$ cat config.mk
export PLATFORM = asap7
export DESIGN_NAME = regfile_scheduler
export DESIGN_NICKNAME = d
export VERILOG_FILES = /design/src/rtl/regfile_sched_pkg.sv /design/src/rtl/regfile_scoreboard.sv /design/src/rtl/regfile_scheduler.sv
export SDC_FILE = /design/constraint.sdc
export NUM_CORES = 1
export LEC_CHECK = 0
export BUFFER_PORTS_ARGS = -buffer_cell BUFx2_ASAP7_75t_R
export CAP_MARGIN = 20
export CELL_PAD_IN_SITES_DETAIL_PLACEMENT = 1
export CELL_PAD_IN_SITES_GLOBAL_PLACEMENT = 1
export CORE_ASPECT_RATIO = 1.2
export CORE_MARGIN = 3
export CORE_UTILIZATION = 36
export CORNER = BC
export DETAILED_ROUTE_END_ITERATION = 8
export PLACE_DENSITY_LB_ADDON = 0.05
export SLEW_MARGIN = 20
export SYNTH_ARGS = -nofsm -noshare
export SYNTH_HDL_FRONTEND = slang
export SYNTH_HIERARCHICAL = 1
export SYNTH_MINIMUM_KEEP_SIZE = 0
export SYNTH_SLANG_ARGS = --single-unit
$ cat constraint.sdc
# times in ps, capacitances in fF
create_clock -name clk -period 633 [get_ports clk]
set_clock_uncertainty 20 [all_clocks]
set_input_delay 94.95 -clock clk [delete_from_list [all_inputs] [get_ports clk]]
set_output_delay 94.95 -clock clk [all_outputs]
set_load 2 [all_outputs]
$ cat src/rtl/regfile_sched_pkg.sv
// Shared types and constants for the register-file scheduler.
// Forwarding build is selected with REGFILE_SCHED_FWD_EN.
package regfile_sched_pkg;

    localparam int XLEN       = 32;
    localparam int REG_AW     = 5;
    localparam int RD_LATENCY = 2;
    localparam int NUM_REGS   = 1 << REG_AW;

    typedef logic [REG_AW-1:0] reg_addr_t;
    typedef logic [XLEN-1:0]   xdata_t;

    localparam reg_addr_t REG_ZERO = {REG_AW{1'b0}};

    typedef enum logic {
        WR_SRC_ALU = 1'b0,
        WR_SRC_LSU = 1'b1
    } wr_src_e;

    // "reg" is a keyword, so the destination field is called addr
    typedef struct packed {
        reg_addr_t addr;
        xdata_t    data;
    } wr_req_t;

    function automatic logic addr_hit(input logic v, input reg_addr_t a, input reg_addr_t b);
        return v && (a != REG_ZERO) && (a == b);
    endfunction

endpackage

$ cat src/rtl/regfile_scoreboard.sv
// Pending-write scoreboard: one bit per register, x0 never pending.
// A same-cycle write to a source unblocks it; set beats clear, flush beats set.
module regfile_scoreboard
    import regfile_sched_pkg::*;
(
    input  logic      clk,
    input  logic      rst_n,
    input  logic      flush,
    input  logic      set_valid,
    input  reg_addr_t set_reg,
    input  logic      clr_valid,
    input  reg_addr_t clr_reg,
    input  reg_addr_t rs1,
    input  reg_addr_t rs2,
    output logic      rs1_blocked,
    output logic      rs2_blocked
);

    logic [NUM_REGS-1:0] pend_q;
    logic [NUM_REGS-1:0] pend_d;

    always_comb begin
        pend_d = pend_q;
        if (flush) begin
            pend_d = {NUM_REGS{1'b0}};
        end else begin
            if (clr_valid) begin
                pend_d[clr_reg] = 1'b0;
            end else begin
                pend_d = pend_d;
            end
            if (set_valid) begin
                pend_d[set_reg] = 1'b1;
            end else begin
                pend_d = pend_d;
            end
        end
        pend_d[0] = 1'b0;
    end

    always_ff @(posedge clk) begin
        if (!rst_n) begin
            pend_q <= {NUM_REGS{1'b0}};
        end else begin
            pend_q <= pend_d;
        end
    end

    always_comb begin
        rs1_blocked = (rs1 != REG_ZERO) && pend_q[rs1] && !addr_hit(clr_valid, clr_reg, rs1);
        rs2_blocked = (rs2 != REG_ZERO) && pend_q[rs2] && !addr_hit(clr_valid, clr_reg, rs2);
    end

endmodule

$ cat src/rtl/regfile_scheduler.sv
// Register-file front end: round-robin write port, scoreboard stall, 2-cycle read pipeline.
// REGFILE_SCHED_FWD_EN: forward in-window writes; otherwise stall on recent writes.
module regfile_scheduler
    import regfile_sched_pkg::*;
(
    input  logic              clk,
    input  logic              rst_n,
    input  logic              flush,
    input  logic              sb_set_valid,
    input  logic [REG_AW-1:0] sb_set_reg,
    input  logic              rd_req_valid,
    output logic              rd_req_ready,
    input  logic [REG_AW-1:0] rd_rs1,
    input  logic [REG_AW-1:0] rd_rs2,
    output logic              rd_rsp_valid,
    output logic [XLEN-1:0]   rd_rs1v,
    output logic [XLEN-1:0]   rd_rs2v,
    input  logic              alu_wr_valid,
    input  logic              lsu_wr_valid,
    output logic              alu_wr_ready,
    output logic              lsu_wr_ready,
    input  logic [REG_AW-1:0] alu_wr_reg,
    input  logic [REG_AW-1:0] lsu_wr_reg,
    input  logic [XLEN-1:0]   alu_wr_data,
    input  logic [XLEN-1:0]   lsu_wr_data,
    output logic [REG_AW-1:0] rf_rs1,
    output logic [REG_AW-1:0] rf_rs2,
    input  logic [XLEN-1:0]   rf_rs1v,
    input  logic [XLEN-1:0]   rf_rs2v,
    output logic              rf_wren,
    output logic [REG_AW-1:0] rf_wd_reg,
    output logic [XLEN-1:0]   rf_wdv
);

    wr_src_e rr_q, rr_d, win_s;
    wr_req_t wr_s;
    logic    wr_grant_s, wr_live_s;
    logic    sb_blk1_s, sb_blk2_s, hz1_s, hz2_s, rd_acc_s;
    logic    s1_valid_q, s1_valid_d, s2_valid_q, s2_valid_d;

    // rr_q names the side preferred when both requesters are valid
    always_comb begin
        case ({alu_wr_valid, lsu_wr_valid})
            2'b10:   win_s = WR_SRC_ALU;
            2'b01:   win_s = WR_SRC_LSU;
            default: win_s = rr_q;
        endcase
        wr_grant_s   = alu_wr_valid | lsu_wr_valid;
        alu_wr_ready = wr_grant_s && (win_s == WR_SRC_ALU);
        lsu_wr_ready = wr_grant_s && (win_s == WR_SRC_LSU);
        if (win_s == WR_SRC_LSU) begin
            wr_s.addr = lsu_wr_reg;
            wr_s.data = lsu_wr_data;
        end else begin
            wr_s.addr = alu_wr_reg;
            wr_s.data = alu_wr_data;
        end
        wr_live_s = wr_grant_s && (wr_s.addr != REG_ZERO);
        if (wr_grant_s) begin
            rr_d = (win_s == WR_SRC_ALU) ? WR_SRC_LSU : WR_SRC_ALU;
        end else begin
            rr_d = rr_q;
        end
    end

    assign rf_wren   = wr_grant_s;
    assign rf_wd_reg = wr_s.addr;
    assign rf_wdv    = wr_s.data;
    assign rf_rs1    = rd_rs1;
    assign rf_rs2    = rd_rs2;

    regfile_scoreboard u_sb (
        .clk         (clk),
        .rst_n       (rst_n),
        .flush       (flush),
        .set_valid   (sb_set_valid),
        .set_reg     (sb_set_reg),
        .clr_valid   (wr_live_s),
        .clr_reg     (wr_s.addr),
        .rs1         (rd_rs1),
        .rs2         (rd_rs2),
        .rs1_blocked (sb_blk1_s),
        .rs2_blocked (sb_blk2_s)
    );

    always_comb begin
        rd_req_ready = !(sb_blk1_s || sb_blk2_s || hz1_s || hz2_s);
        rd_acc_s     = rd_req_valid && rd_req_ready;
        s1_valid_d   = flush ? 1'b0 : rd_acc_s;
        s2_valid_d   = flush ? 1'b0 : s1_valid_q;
    end

    always_ff @(posedge clk) begin
        if (!rst_n) begin
            rr_q       <= WR_SRC_ALU;
            s1_valid_q <= 1'b0;
            s2_valid_q <= 1'b0;
        end else begin
            rr_q       <= rr_d;
            s1_valid_q <= s1_valid_d;
            s2_valid_q <= s2_valid_d;
        end
    end

    assign rd_rsp_valid = s2_valid_q;

`ifdef REGFILE_SCHED_FWD_EN
    reg_addr_t [1:0] rs_s, s1_rs_q, s1_rs_d;
    logic      [1:0] s1_hit_q, s1_hit_d, s2_hit_q, s2_hit_d;
    xdata_t    [1:0] s1_dat_q, s1_dat_d, s2_dat_q, s2_dat_d;

    assign hz1_s = 1'b0;
    assign hz2_s = 1'b0;

    // Stage 1 captures the write of the accept cycle; stage 2 lets the next write override it
    always_comb begin
        rs_s = {rd_rs2, rd_rs1};
        for (int i = 0; i < 2; i++) begin
            s1_rs_d[i]  = rs_s[i];
            s1_hit_d[i] = addr_hit(wr_grant_s, wr_s.addr, rs_s[i]);
            s1_dat_d[i] = s1_hit_d[i] ? wr_s.data : {XLEN{1'b0}};
            if (addr_hit(wr_grant_s, wr_s.addr, s1_rs_q[i])) begin
                s2_hit_d[i] = 1'b1;
                s2_dat_d[i] = wr_s.data;
            end else begin
                s2_hit_d[i] = s1_hit_q[i];
                s2_dat_d[i] = s1_dat_q[i];
            end
        end
    end

    always_ff @(posedge clk) begin
        if (!rst_n) begin
            s1_rs_q  <= {2{REG_ZERO}};
            s1_hit_q <= 2'b00;
            s1_dat_q <= {2{{XLEN{1'b0}}}};
            s2_hit_q <= 2'b00;
            s2_dat_q <= {2{{XLEN{1'b0}}}};
        end else begin
            s1_rs_q  <= s1_rs_d;
            s1_hit_q <= s1_hit_d;
            s1_dat_q <= s1_dat_d;
            s2_hit_q <= s2_hit_d;
            s2_dat_q <= s2_dat_d;
        end
    end

    always_comb begin
        rd_rs1v = s2_valid_q ? (s2_hit_q[0] ? s2_dat_q[0] : rf_rs1v) : {XLEN{1'b0}};
        rd_rs2v = s2_valid_q ? (s2_hit_q[1] ? s2_dat_q[1] : rf_rs2v) : {XLEN{1'b0}};
    end
`else
    logic      h1_v_q, h1_v_d, h2_v_q, h2_v_d;
    reg_addr_t h1_reg_q, h1_reg_d, h2_reg_q, h2_reg_d;

    // Writes from this cycle and the two before are not yet visible at the regfile read port
    always_comb begin
        h1_v_d   = wr_live_s;
        h1_reg_d = wr_s.addr;
        h2_v_d   = h1_v_q;
        h2_reg_d = h1_reg_q;
        hz1_s = addr_hit(wr_live_s, wr_s.addr, rd_rs1) || addr_hit(h1_v_q, h1_reg_q, rd_rs1)
             || addr_hit(h2_v_q, h2_reg_q, rd_rs1);
        hz2_s = addr_hit(wr_live_s, wr_s.addr, rd_rs2) || addr_hit(h1_v_q, h1_reg_q, rd_rs2)
             || addr_hit(h2_v_q, h2_reg_q, rd_rs2);
    end

    always_ff @(posedge clk) begin
        if (!rst_n) begin
            h1_v_q   <= 1'b0;
            h1_reg_q <= REG_ZERO;
            h2_v_q   <= 1'b0;
            h2_reg_q <= REG_ZERO;
        end else begin
            h1_v_q   <= h1_v_d;
            h1_reg_q <= h1_reg_d;
            h2_v_q   <= h2_v_d;
            h2_reg_q <= h2_reg_d;
        end
    end

    always_comb begin
        rd_rs1v = s2_valid_q ? rf_rs1v : {XLEN{1'b0}};
        rd_rs2v = s2_valid_q ? rf_rs2v : {XLEN{1'b0}};
    end
`endif

endmodule

==> out/summary.txt <==
Starting density of the core = 36.9%
Htree depth = 2
Critical path's slowest cell = OA211x2
Most common library cells after synthesis = AND2x2 (112), AO21x1 (71), DFFHQNx1 (46), INVx1 (46)
Via density = 6.80
Worst IR Drop VDD = 1.49 mV
Max-Cap Viols = 0
# clock sinks = 46
Area share of the largest cell type after synthesis = 20.9%
Final WL = 2930 um
Port Buffers = 275
# DRC = 0
Sequential fraction of the synthesis area = 20.9%
Cell Area, Placed = 83.0 sq um
CTS root buffer = BUFx4
Row cnt = 53
Final instance area = 84.3 sq um
Pins Over Slew Limit = 0
Non-Filler Instances = 926
Largest net degree at the start of global routing = 66
Dominant synthesized flop cell = DFFHQNx1
Total negative slack = 0 ps
Worst skew pair latency = 45 ps
Nets = 979
Critical path class = input port to primary output
Critical Path RT = 518 ps
Setup violators final = 0
Post-Syn Area = 64.2 sq um
Cts hold-fix bufs = 0
Pleak = 0.0590 uW
Total GRT Usage = 8.93%
Status = complete, no violations
Cells after synthesis = 583
Avg WL per Cell = 3.17 um
Die area = 375 sq um
WP buf/inv = 3
Synth cell types = 29
Detailed placement HPWL = 2550 um
Crit-path cells = BUFx2 -> INVx1 -> MAJx2 -> OA211x2 -> OR5x1 -> AND2x4 -> NAND2x1 -> OA211x2 -> NOR2x1 -> AND3x1 -> AND2x2 -> BUFx2
Fin. Hold Viols = 0
Tcrit/Tclk final = 80.3%
Total Power = 343 uW
Via Count = 6298
Mapped Nets = 743
Reg clk slew, reported paths = 21 ps
YS warnings = 33
HP Class = flop to flop
Iter 0 DRT Violations = 92
Number of global-route vias before repair = 6067
Syn_area_per_cell = 0.110 sq um
Max clock buf depth = 2
Fin crit period = 508 ps
Delay-heaviest family, CP = simple AND/OR/NAND/NOR gates
Highest clock rate = 1970 MHz
CP Capture Type = primary output
Setup crit start kind = input port
Die width = 18.2 um
CTS tree = done
Placed Instances = 918
Power Density = 4070 nW/um^2
Cts repair resizes = 0
Ranking of synthesized cells by area = DFFHQNx1 (21%), AND2x2 (15%), AO21x1 (9.7%)
Worst Max-Slew Pin Slew = 133 ps
Synth area leader = DFFHQNx1
Inserted Clock Buffers = 5
Async S/R FF share, synth = 0%
Routability cong. = 0.567
Core area = 174 sq um
Area Overhead vs Synth = 31.2%
Max incr delay on CP = 55 ps
Worst Path Arrival = 393 ps
Hold_ws = 18.8 ps
Critical path peak fanout = 38
Most frequent cell after synthesis = AND2x2
Share of cells above drive strength 1 = 63.9%
Post-CTS setup buffers = 0
First-pass GRT wire length = 4000 um
I/O pin count = 276
Synth Register Bits = 46
RSZ-0062 raised after global routing = no
Grt total ovfl = 0
Post-route ant nets = 0
Max_slew headroom = 58.4%
Antenna diodes = 0
TritonRoute pass-1 iters = 4
Die height = 20.6 um
Fillers = 1358
-- flip-flops by register name (all words and copies together) (netlist names) --
register,count
h1_reg_q,5
u_sb/pend_q,31
s1_valid_q,1
rr_q,1
h2_v_q,1
h2_reg_q,5
h1_v_q,1
rd_rsp_valid,1
-- power breakdown --
group / internal (uW) / leakage [uW] / total, uW / switching [uW]
clock: 41.9 / 0.000931 / 82.6 / 40.7
combinational: 79.1 / 0.0505 / 145 / 66.0
sequential: 112 / 0.00753 / 115 / 3.20
total: 233 / 0.0590 / 343 / 110
-- cell type report --
class                   instances  area (sq um)  share of cell area (%)
multi-input cells             440          44.0                    52.3
repair buffers                277          20.2                    24.0
clock inverters                 1         0.321                   0.381
inverters                      49          2.20                    2.61
well taps                     106          3.09                    3.67
flip-flops and latches         46          13.4                    15.9
clock buffers                   7         0.977                    1.16
-- per-layer routing --
layer	vias to the layer above	GRT usage, %	wire [um]
M7	-	0	0
M1	2411	-	-
M5	0	7.05	397
M2	3284	14.4	906
M6	0	0	0
M3	426	16.8	1250
M4	177	6.04	384
-- worst paths after layout --
check	slack (ps)	end	depth (start not counted)	start
max reg2reg	280	u_sb/pend_q[21]	9	rr_q
min	19	rd_rsp_valid	2	s1_valid_q
max	125	rd_req_ready	12	alu_wr_valid
min reg2reg	19	rd_rsp_valid	2	s1_valid_q
-- cell usage in the layout, fill, tap and decap left out, types with 16 or more instances in the layout --
master,count
OA21x2,37
XNOR2x2,30
INVx1,46
AND2x2,112
AND3x1,16
DFFHQNx1,46
OA211x2,37
BUFx2,275
OR3x1,30
NAND2x1,33
NOR2x1,31
AO21x1,71
-- cells by family after synthesis --
| group | share of synthesized area [%] |
|---|---|
| AND/OR/NAND/NOR | 34.5 |
| AO/OA/AOI/OAI | 23.7 |
| buffers and inverters | 10.6 |
| flip-flops | 20.9 |
| XOR/XNOR | 9.99 |
| adder cells (fa/ha/maj) | 0.409 |
-- tightest hold or removal path: cells and delay by family, from the launching register on --
family	cells	cell delay [ps]
buf+inv	1	5
flops	1	37
simple gates	1	10
-- per-stage QoR --
stage / worst slack, ps / util (%)
after detailed placement: 126 / 47.7
after CTS: 127 / 48.5
final: 125 / 48.5
after global placement: 132 / 47.7
after global routing: 109 / 48.5
after floorplan: 203 / -
(Power assumes the default switching activity.)
